File: src/rtl/enigma_pkg.sv
// enigma_pkg: shared scan-code constants, letter make-code table and parser states.
// Latency: n/a (types, constants and pure functions only).
// Backpressure: n/a.
package enigma_pkg;

  localparam logic [7:0] SC_BREAK    = 8'hF0;
  localparam logic [7:0] SC_EXT      = 8'hE0;
  localparam int         NUM_LETTERS = 26;
  localparam int         LETTER_W    = 5;

  // Make codes for A..Z; the array position is the letter index.
  localparam logic [7:0] MAKE_TABLE [NUM_LETTERS] = '{
    8'h1C, 8'h32, 8'h21, 8'h23, 8'h24, 8'h2B, 8'h34, 8'h33, 8'h43,
    8'h3B, 8'h42, 8'h4B, 8'h3A, 8'h31, 8'h44, 8'h4D, 8'h15, 8'h2D,
    8'h1B, 8'h2C, 8'h3C, 8'h2A, 8'h1D, 8'h22, 8'h35, 8'h1A
  };

  typedef enum logic [1:0] {
    IDLE,
    BREAK,
    EXT,
    EXT_BREAK
  } parse_state_t;

  function automatic logic is_letter(input logic [7:0] sc);
    logic hit;
    hit = 1'b0;
    for (int i = 0; i < NUM_LETTERS; i++) begin
      if (MAKE_TABLE[i] == sc) hit = 1'b1;
    end
    return hit;
  endfunction

  // Returns 0 for non-letter codes; callers qualify with is_letter.
  function automatic logic [LETTER_W-1:0] scan_to_index(input logic [7:0] sc);
    logic [LETTER_W-1:0] idx;
    idx = '0;
    for (int i = 0; i < NUM_LETTERS; i++) begin
      if (MAKE_TABLE[i] == sc) idx = LETTER_W'(i);
    end
    return idx;
  endfunction

endpackage

File: src/rtl/letter_fifo.sv
// letter_fifo: small synchronous FIFO holding letter events.
// Latency: a push into an empty FIFO is visible at the head the next cycle.
// Backpressure: push when full is ignored unless a pop happens the same cycle; pop when empty is ignored.
module letter_fifo #(
  parameter int DEPTH = 4,
  parameter int WIDTH = 5
) (
  input  logic                   clock,
  input  logic                   reset,
  input  logic                   push,
  input  logic [WIDTH-1:0]       push_data,
  input  logic                   pop,
  output logic [WIDTH-1:0]       pop_data,
  output logic                   full,
  output logic                   empty,
  output logic [$clog2(DEPTH):0] count
);

  localparam int PTR_W = $clog2(DEPTH);

  logic [WIDTH-1:0] mem [DEPTH];
  logic [PTR_W-1:0] wr_ptr;
  logic [PTR_W-1:0] rd_ptr;
  logic             do_push;
  logic             do_pop;

  assign empty    = (count == '0);
  assign full     = (count == (PTR_W+1)'(DEPTH));
  assign do_pop   = pop && !empty;
  // A pop frees a slot in the same cycle, so a full FIFO still accepts a push then.
  assign do_push  = push && (!full || do_pop);
  // Head reads as zero while empty so the output is clean out of reset.
  assign pop_data = empty ? '0 : mem[rd_ptr];

  // Storage write; contents need no reset since occupancy gates the head.
  always_ff @(posedge clock) begin
    if (do_push) mem[wr_ptr] <= push_data;
  end

  // Pointers wrap naturally because DEPTH is a power of two.
  always_ff @(posedge clock) begin
    if (reset) begin
      wr_ptr <= '0;
      rd_ptr <= '0;
      count  <= '0;
    end else begin
      if (do_push) wr_ptr <= wr_ptr + 1'b1;
      if (do_pop)  rd_ptr <= rd_ptr + 1'b1;
      case ({do_push, do_pop})
        2'b10:   count <= count + 1'b1;
        2'b01:   count <= count - 1'b1;
        default: ;
      endcase
    end
  end

endmodule

File: src/rtl/keypress_decoder.sv
// keypress_decoder: PS/2 scan-code bytes -> exactly one letter event per physical key press.
// Latency: make byte strobed in cycle N is at the FIFO head in cycle N+1 when the FIFO was empty.
// Backpressure: ready/valid output through a FIFO; when full and not draining, new events drop and overflow sticks.
module keypress_decoder #(
  parameter int FIFO_DEPTH = 4,
  parameter int LETTER_W   = 5
) (
  input  logic                        clock,
  input  logic                        reset,
  input  logic                        code_valid,
  input  logic [7:0]                  code,
  output logic                        letter_valid,
  input  logic                        letter_ready,
  output logic [LETTER_W-1:0]         letter,
  output logic                        held,
  output logic                        overflow,
  output logic [$clog2(FIFO_DEPTH):0] count
);

  import enigma_pkg::*;

  parse_state_t        state;
  parse_state_t        state_next;
  logic [7:0]          held_code;
  logic                push_req;
  logic                set_held;
  logic                clr_held;
  logic                pop;
  logic                full;
  logic                empty;
  logic [LETTER_W-1:0] make_idx;

  assign make_idx     = scan_to_index(code);
  assign letter_valid = !empty;
  assign pop          = letter_valid && letter_ready;

  // Parser state register; reset drops any half-received prefix.
  always_ff @(posedge clock) begin
    if (reset) state <= IDLE;
    else       state <= state_next;
  end

  // Prefix tracking: the parser only moves on strobed bytes.
  always_comb begin
    state_next = state;
    if (code_valid) begin
      case (state)
        IDLE: begin
          if (code == SC_BREAK)    state_next = BREAK;
          else if (code == SC_EXT) state_next = EXT;
        end
        BREAK:     state_next = IDLE;
        EXT:       state_next = (code == SC_BREAK) ? EXT_BREAK : IDLE;
        EXT_BREAK: state_next = IDLE;
        default:   state_next = IDLE;
      endcase
    end
  end

  // Event generation: push fresh letter makes, release held on a matching break.
  always_comb begin
    push_req = 1'b0;
    set_held = 1'b0;
    clr_held = 1'b0;
    if (code_valid) begin
      case (state)
        IDLE: begin
          if (is_letter(code) && !(held && code == held_code)) begin
            push_req = 1'b1;
            set_held = 1'b1;
          end
        end
        BREAK: begin
          if (held && code == held_code) clr_held = 1'b1;
        end
        default: ;
      endcase
    end
  end

  // Held-key tracking; updates even when the FIFO drops the event so repeats stay suppressed.
  always_ff @(posedge clock) begin
    if (reset) begin
      held      <= 1'b0;
      held_code <= '0;
    end else if (set_held) begin
      held      <= 1'b1;
      held_code <= code;
    end else if (clr_held) begin
      held      <= 1'b0;
    end
  end

  // Sticky drop flag: a push lost to a full FIFO that is not draining this cycle.
  always_ff @(posedge clock) begin
    if (reset)                          overflow <= 1'b0;
    else if (push_req && full && !pop)  overflow <= 1'b1;
  end

  letter_fifo #(
    .DEPTH (FIFO_DEPTH),
    .WIDTH (LETTER_W)
  ) u_fifo (
    .clock     (clock),
    .reset     (reset),
    .push      (push_req),
    .push_data (make_idx),
    .pop       (pop),
    .pop_data  (letter),
    .full      (full),
    .empty     (empty),
    .count     (count)
  );

endmodule

File: config.mk
export PLATFORM = ihp-sg13g2
export DESIGN_NAME = keypress_decoder
export DESIGN_NICKNAME = d
export VERILOG_FILES = /design/src/rtl/enigma_pkg.sv /design/src/rtl/letter_fifo.sv /design/src/rtl/keypress_decoder.sv
export SDC_FILE = /design/constraint.sdc
export NUM_CORES = 1
export LEC_CHECK = 0
export BUFFER_PORTS_ARGS = -buffer_cell sg13g2_buf_2
export CORE_UTILIZATION = 45
export CTS_CLUSTER_DIAMETER = 200
export DETAILED_ROUTE_END_ITERATION = 8
export PLACE_DENSITY_LB_ADDON = 0.08
export SLEW_MARGIN = 0
export SYNTH_ARGS = -nofsm -noshare
export SYNTH_HDL_FRONTEND = slang
export SYNTH_SLANG_ARGS = --single-unit
File: constraint.sdc
create_clock -name clock -period 1.9 [get_ports clock]
set_input_delay 0.095 -clock clock [delete_from_list [all_inputs] [get_ports clock]]
set_output_delay 0.095 -clock clock [all_outputs]
set_load 0.005 [all_outputs]
; ---- Word-level counts from Yosys, hierarchy flattened
; Memory sizes are Yosys's and may differ from the RTL's. A register that Yosys moved wholly into a read port is not among the register bits.
; Cells that the tools add are included.
; W data, S select, Z words.
[word_totals]
reg_bits = 19
latchBits = 0
ramBits = 20
romBits = 0
inputBits = 12
output_inout_bits = 11
wordCells = 137
n_memories = 1
[memory_table]
columns = memory, depth, width, read_ports, rd_clocked_by_memory_dff, wr, line_no
row1 = u_fifo.mem, 4, 5, 1, 1, 1, letter_fifo.sv:21  ; logic [WIDTH-1:0] mem [DEPTH];
[op_classes]
addsub = 4
mul = 0
div = 0
magnitude_cmp = 0
n_eq_ne = 36
shift = 0
n_mux = 71
bitwise_logic = 0
reduce_logical = 18
[ops]
columns = cell, n
row1 = $eq A6 B8 Y1 const A, 16
row2 = $mux W5, 25
row3 = $eq A5 B8 Y1 const A, 5
row4 = $eq A7 B8 Y1 const A, 5
row5 = $mux W1, 39
row6 = $eq A8 B8 Y1 const B, 2
row7 = $mux W2, 5
row8 = $eq A8 B8 Y1, 1
row9 = $logic_and A1 B1 Y1, 7
row10 = $eq A2 B2 Y1 const B, 3
row11 = $pmux W2 S3, 1
row12 = $pmux W3 S2, 1
row13 = $add A2 B1 Y2 const B, 2
row14 = $eq A2 B1 Y1 const B, 2
row15 = $logic_not A1 Y1, 4
row16 = $reduce_bool A2 Y1, 2
row17 = $add A3 B1 Y3 const B, 1
row18 = $eq A3 B3 Y1 const B, 1
row19 = $logic_not A3 Y1, 1
row20 = $ne A3 B3 Y1 const B, 1
row21 = $sub A3 B1 Y3 const B, 1
row22 = $logic_not A2 Y1, 1
row23 = $reduce_and A2 Y1, 1
row24 = $reduce_or A2 Y1, 1
row25 = $logic_or A1 B1 Y1, 1

; ---- Logic depth before layout (Yosys ltp)
; Gate-level depths: netlist of the first run.
[depth]
depth_word = 36
mapped_depth = 10
ltp_nobuf = 8

; ---- By module
; Synthesis of the first run repeated with hierarchy kept, for this count alone.
[unflattened]
cells_unflattened = 301
area_unflattened_um2 = 5011.1
[by_module_without_submodules]
columns = mod, n_inst, cells_each, area_each_um2, seq_area_each_um2
row1 = letter_fifo, 1, 113, 2565.6, 1420.7
row2 = keypress_decoder, 1, 188, 2445.5, 587.9

; ---- Worst setup path before layout of the first run
; OpenSTA, ideal clock, no wires.
[synth_path]
path_type = input-to-reg
start = input code[2]
end = memory u_fifo.mem[1][0]
setup_time_ps = 118
t_arrival_ps = 1287
required_time_ps = 1782
path_slack_ps = 496
cell_stages = 10
n_path_buf = 2
path_cell_list = buf_8 > nor2b_2 > nand3_1 > o21ai_1 > nor4_1 > a21oi_2 > nor2b_2 > nand3_1 > buf_2 > mux2_1
[synth_between]
elab_chain_cells = 36
word_cells_on_any_way = 89
cone_classes = eq/ne: 27 / mux: 58 / reduce/logical: 4
[synth_lines]
columns = element, line_no
row1 = "start, declared", keypress_decoder.sv:11  ; input logic [7:0] code,
row2 = $eq A5 B8 Y1, enigma_pkg.sv:29  ; if (MAKE_TABLE[i] == sc) hit = 1'b1;
row3 = $mux W1 (26 in series), enigma_pkg.sv:29
row4 = $mux W1, keypress_decoder.sv:66  ; case (state)
row5 = $mux W1, keypress_decoder.sv:65  ; if (code_valid) begin
row6 = $logic_and A1 B1 Y1, keypress_decoder.sv:68  ; if (is_letter(code) && !(held && code == held_code)) begin
row7 = $mux W1, keypress_decoder.sv:68
row8 = $mux W1, keypress_decoder.sv:66
row9 = $mux W1, keypress_decoder.sv:65
row10 = $logic_and A1 B1 Y1, letter_fifo.sv:31  ; assign do_push = push && (!full || do_pop);
row11 = $mux W1, letter_fifo.sv:37  ; if (do_push) mem[wr_ptr] <= push_data;
row12 = $mux W1 (implied by the code), letter_fifo.sv:37
row13 = "end, declared", letter_fifo.sv:21
; Parallel ways exist; a longest one is shown, timed or not. The select of a mux whose other input is x is not followed.

; ---- Worst setup path in the final report of the first run
[layout_path]
start = input code[7]
end = memory u_fifo.mem[2][2]
; The elaborated chain is that of the path after synthesis.

==> impl_metrics.env, run 1 <==
export IMPL_status="complete, no violations"
export IMPL_antenna_found_initial=0
export IMPL_comb_power_share_pct=8.1
export IMPL_ioPinCount=23
export IMPL_htree_levels=3
export IMPL_vias_per_cell=5.69
export IMPL_powerDensity_nw_per_um2=325
export IMPL_grt_pass1_vias=2167
export IMPL_ant_nets=0
export IMPL_max_slew_margin_rel_pct=88.6
export IMPL_gp_congestion=0.484
export IMPL_slew_viol_final=0
export IMPL_yosys_top_cells_area="dfrbpq_1, mux2_1, nand2_1"
export IMPL_p_total_w=0.00172
export IMPL_cts_root_buf="buf_4"
export IMPL_grt_pass1_wl_um=12600
export IMPL_nFillCells=586
export IMPL_rows=26
export IMPL_fin_skew_ns=0.00705
export IMPL_hold_path_class="in -> reg"
export IMPL_drv_cap=0
export IMPL_post_cts_resized=0
export IMPL_ys_seq_elements=41
export IMPL_critPathMaxFanout=8
export IMPL_numPortBuffers=22
export IMPL_drtIter0Drc=78
export IMPL_core_um2=9910
export IMPL_yosysTopAreaCell="dfrbpq_1"
export IMPL_grt_max_degree=9
export IMPL_path_cells="buf_2, nor2_2, buf_1, nand2_1, nor3_1, nor4_1, a21oi_2, nor2b_2, nand3_1, buf_1, mux2_1"
export IMPL_finalCritPeriodShare_pct=81.6
export IMPL_final_layout_size_suffix_gt1_share_pct=10.4
export IMPL_clock_sinks=41
export IMPL_path_common_cell="buf_1"
export IMPL_yosysWarnings=1
export IMPL_syn_to_final_growth_pct=14.9
export IMPL_taps=0
export IMPL_pwr_share_clk_pct=22.6
export IMPL_wl_per_cell_um=20.9
export IMPL_irDropWorstVdd_uv=4950
export IMPL_rsz0062_at_grt="no"
export IMPL_ys_seq_area_share_pct=43.5
export IMPL_nets=374
export IMPL_hold_viol_final=0
export IMPL_setup_tns_ns=0
export IMPL_ys_types=33
export IMPL_dieHeight_um=136
export IMPL_pwr_share_seq_pct=69.4
export IMPL_grt_overflow_total=0
export IMPL_mostFrequentLayoutCells="dfrbpq_1, tiehi, nand2_1"
export IMPL_drt_pass1_iter_count=4
export IMPL_insertion_delay_ns=0.23
export IMPL_synth_main_ff_cell="dfrbpq_1"
export IMPL_period_minus_slack_ns=1.55
export IMPL_fmax_mhz=645
export IMPL_setup_violations=0
export IMPL_routed_wl_um=7670
export IMPL_grtUsagemetal3_pct=9.77
export IMPL_tightest_slew_ns=0.285
export IMPL_power_switching_w=0.000287
export IMPL_synthCells=280
export IMPL_cts_made_buffers=9
export IMPL_dieArea_um2=18600
export IMPL_vias=2088
export IMPL_leakage_nw=303
export IMPL_cp_end_kind="flop"
export IMPL_initial_core_util_pct=46.6
export IMPL_synth_area_per_cell_um2=16.5
export IMPL_crit_type="in -> reg"
export IMPL_fanout_violations=0
export IMPL_die_x_um=136
export IMPL_worstPathRequired_ns=2.01
export IMPL_internal_power_w=0.00144
export IMPL_dp_hpwl_um=6040
export IMPL_grt_busiest_layer="Metal2"
export IMPL_worstPathArrival_ns=1.66
export IMPL_crit_slowest_cell="nor2b_2"
export IMPL_path_clk_slew_ns=0.04
export IMPL_diodes=0
export IMPL_netlist_area_um2=4620
export IMPL_grt_util_metal4_pct=0.0255
export IMPL_grt_util_metal2_pct=15.2
export IMPL_start_kind="input port"
export IMPL_synth_top_area_share_pct=43.5
export IMPL_cts_tree="done"
export IMPL_clk_path_buf_depth=2
export IMPL_drc=0
export IMPL_slowest_delay_ns=0.20
export IMPL_grt_usage_pct=6.10
export IMPL_switching_share_pct=16.7
power by group through the flow:
stage	Sequential [W]	Combinational [W]	Clock, W
3_5_place_dp	0.00121	0.000136	0
2_1_floorplan	0.00121	0.000105	0
5_1_grt	0.00120	0.000155	0.000436
6_report	0.00120	0.000139	0.000389
3_3_place_gp	0.00121	0.000137	0
4_1_cts	0.00120	0.000138	0.000403
layer usage:
metal   up-vias  routed length [um]
Metal1     1141                   -
Metal2      907                4170
Metal3       40                3330
Metal4        0                 173
Metal5        -                   0
layout make-up:
cell class	count	area, um^2	area share, %
clock buffers	9	131	2.46
flip-flops and latches	41	2010	37.8
repair buffers	51	423	7.97
clock inverters	7	38.1	0.718
inverters	8	43.5	0.821
tie cells	41	298	5.61
multi-input cells	210	2370	44.6
registers in the layout (all words and copies together), names as in the netlist, named ones only:
register	flops
u_fifo.rd_ptr	2
u_fifo.wr_ptr	2
overflow	1
held_code	8
held	1
state	2
u_fifo.mem	20
u_fifo.count	3
through the flow:
stage                     utilization [%]  area [um^2]  instances  hold WS, ns  worst slack (ns)
after floorplan                         -         4910        320        0.201             0.496
after global placement               51.7         5120        350        0.252             0.209
after detailed placement             51.7         5120        350        0.248             0.127
after CTS                            53.6         5310        367       0.0675             0.346
after global routing                 53.6         5310        367       0.0635             0.217
final                                53.6         5310        367       0.0754             0.350
final timing paths:
check,from,end,slack (ns),depth (start not counted)
setup / recovery,code[7],u_fifo.mem[2][2]$_DFFE_PP_,0.35,11
hold / removal,code_valid,state[0]$_SDFFE_PP0P_,0.08,3
setup reg to reg,held_code[7]$_SDFFE_PP0P_,u_fifo.mem[2][2]$_DFFE_PP_,0.37,9
hold reg to reg,overflow$_SDFFE_PP0P_,overflow$_SDFFE_PP0P_,0.29,2
worst max-delay path, delay by kind of cell:
family          cells  cell delay, ns
compound gates      1            0.11
buf+inv             3            0.42
mux                 1            0.15
simple gates        6            0.90
cell families after synthesis:
group                     Yosys count  synth area share [%]
AOI/OAI and AO/OA                  41                  8.64
buffers and inverters              28                  5.15
xor gates and xnor gates           11                  3.46
and+or+nand+nor                   128                  25.2
DFF                                41                  43.5
other                               1                 0.157
muxes                              30                  13.9
Yosys cell counts (4+ instances only):
library cell   n
o21ai_1       12
nor2b_1        7
nand2b_1      14
inv_1          8
buf_1          7
xor2_1         8
nand3_1       12
nand3b_1       4
a22oi_1        5
or2_1          5
and2_1        10
mux4_1         5
a21oi_1       20
nor2_1        20
nor4_1         6
nand2_1       28
dfrbpq_1      41
nand4_1        7
mux2_1        25
buf_2         10
timing repair:
action,in CTS,in global routing
setup endpoints to repair,0,0
setup buffers,0,0
endpoints found under the hold margin,1,0
hold buffers,1,0
No activity file was read; power rests on OpenSTA's default activity.
==> run 2, diff against run 1 <==
==> constraint.sdc (replaced) <==
create_clock -name clock -period 1.4 [get_ports clock]
set_input_delay 0.07 -clock clock [delete_from_list [all_inputs] [get_ports clock]]
set_output_delay 0.07 -clock clock [all_outputs]
set_load 0.005 [all_outputs]
==> impl_metrics.env, run 2 (synthesis results as in run 1) <==
export IMPL_antenna_found_initial=0
export IMPL_register_area_um2=2010
export IMPL_cts_made_buffers=9
export IMPL_largest_register_ff_count=20
export IMPL_grt_pass1_vias=2263
export IMPL_clk_path_buf_depth=2
export IMPL_routed_wl_um=8080
export IMPL_vias=2235
export IMPL_utilization_pct=58.8
export IMPL_fmax_mhz=714
export IMPL_grt_pass1_wl_um=13100
export IMPL_crit_type="reg -> reg"
export IMPL_worstPathArrival_ns=1.51
export IMPL_final_layout_size_suffix_gt1_share_pct=15.8
export IMPL_drv_cap=0
export IMPL_vias_per_cell=5.52
export IMPL_finalCritPeriodShare_pct=100
export IMPL_diodes=0
export IMPL_fanout_violations=0
export IMPL_setup_violations=1
export IMPL_fin_skew_ns=0.00480
export IMPL_nFillCells=540
export IMPL_critPathMaxFanout=5
export IMPL_tightest_slew_ns=0.307
export IMPL_rsz0062_at_grt="yes"
export IMPL_max_slew_margin_rel_pct=87.7
export IMPL_top_register="u_fifo.mem"
export IMPL_drt_pass1_iter_count=4
export IMPL_post_place_ws_ns=-0.0788
export IMPL_layout_setup_ws_ns=-0.000128
export IMPL_hold_path_class="in -> reg"
export IMPL_wl_per_cell_um=19.9
export IMPL_grt_overflow_total=0
export IMPL_multi_input_area_um2=2390
export IMPL_status="complete, but fails checks"
export IMPL_grt_usage_pct=6.27
export IMPL_ioPinCount=23
export IMPL_hold_ws_ns=0.0541
export IMPL_leakage_nw=287
export IMPL_initial_core_util_pct=46.6
export IMPL_cts_root_buf="buf_4"
export IMPL_die_x_um=136
export IMPL_final_common_cell="buf_1"
export IMPL_irDropWorstVdd_uv=7160
export IMPL_mostFrequentLayoutCells="buf_1, tiehi, dfrbpq_1"
export IMPL_ant_nets=0
export IMPL_violations="setup timing"
export IMPL_path_clk_slew_ns=0.05
export IMPL_dieHeight_um=136
export IMPL_htree_levels=3
export IMPL_cp_end_kind="flop"
export IMPL_numPortBuffers=22
export IMPL_grt_max_degree=9
export IMPL_cts_tree="done"
export IMPL_drtIter0Drc=98
export IMPL_syn_to_final_growth_pct=26.0
export IMPL_gp_congestion=0.484
export IMPL_reg2regPathDepth=9
export IMPL_reg_top3="u_fifo.mem x20, held_code x8, u_fifo.count x3"
export IMPL_min_path_cells=3
export IMPL_period_minus_slack_ns=1.40
export IMPL_drc=0
export IMPL_setup_tns_ns=-0.000128
export IMPL_nets=412
export IMPL_worstPathRequired_ns=1.51
export IMPL_clock_sinks=41
export IMPL_rows=26
export IMPL_core_um2=9910
export IMPL_dp_hpwl_um=6400
export IMPL_hold_viol_final=0
export IMPL_p_total_w=0.00239
export IMPL_dieArea_um2=18600
export IMPL_slew_viol_final=0
export IMPL_powerDensity_nw_per_um2=410
export IMPL_start_kind="flop"
export IMPL_insertion_delay_ns=0.23
export IMPL_taps=0
-- run 2: changes by cell type in the layout (fill, tap and decap cells not counted) --
| cell | before | now |
|---|---|---|
| buf_1 | 26 | 44 |
| buf_8 | 0 | 10 |
| buf_2 | 24 | 29 |
| buf_4 | 9 | 14 |
| dfrbpq_1 | 41 | 38 |
| dfrbpq_2 | 0 | 3 |
| nor4_1 | 6 | 4 |
| nor4_2 | 0 | 2 |
| nor2b_1 | 7 | 6 |
| nor2b_2 | 3 | 4 |
-- run 2: worst max-delay path: stages, from the launching register on --
cell and delay [ns]:
dfrbpq_2 0.20, xor2_1 0.13, nor4_2 0.07, and4_1 0.10, or3_1 0.15, a21oi_2 0.10
nor2b_2 0.16, nand3_1 0.11, buf_4 0.12, mux2_1 0.14
-- run 2: final cells by class --
class | count | area share [%]
Timing Repair Buffer | 89 | 15.6
Clock inverter | 7 | 0.654
Multi-Input combinational cell | 210 | 41.1
Sequential cell | 41 | 34.6
Tie cell | 41 | 5.11
Clock buffer | 9 | 2.24
Inverter | 8 | 0.748
-- run 2: power breakdown --
| part | switching [W] | internal, W |
|---|---|---|
| registers | 0.0000106 | 0.00161 |
| clock network | 0.000277 | 0.000251 |
| logic | 0.000113 | 0.000121 |
| total | 0.000401 | 0.00199 |
-- run 2: per-stage QoR --
stage / std cells / area [um^2]
final: 405 / 5820
after global routing: 405 / 5820
after CTS: 403 / 5750
after detailed placement: 386 / 5530
after global placement: 386 / 5530
after floorplan: 320 / 4910
-- run 2: path summary, 6_finish.rpt --
kind | startpoint | endpoint | slack (ns)
hold reg to reg | overflow$_SDFFE_PP0P_ | overflow$_SDFFE_PP0P_ | 0.29
setup / recovery | held_code[7]$_SDFFE_PP0P_ | u_fifo.mem[2][4]$_DFFE_PP_ | -0.0001
setup reg to reg | held_code[7]$_SDFFE_PP0P_ | u_fifo.mem[2][4]$_DFFE_PP_ | -0.0001
hold / removal | code_valid | state[0]$_SDFFE_PP0P_ | 0.05
-- run 2: per-layer routing --
metal | vias to the layer above | wire (um) | GRT usage [%]
Metal5 | - | 10 | 0
Metal4 | 2 | 95 | 0
Metal3 | 28 | 3630 | 10.3
Metal2 | 990 | 4340 | 15.4
Metal1 | 1215 | - | -
-- run 2: repair_timing --
action                                  in CTS  in global routing
endpoints found under the setup margin      29                 32
pin swaps                                    5                  5
hold endpoints to repair                     2                  0
resized for setup                            4                 11
hold buffers                                 1                  0
setup buffers                                0                  2
gates cloned                                 0                  0
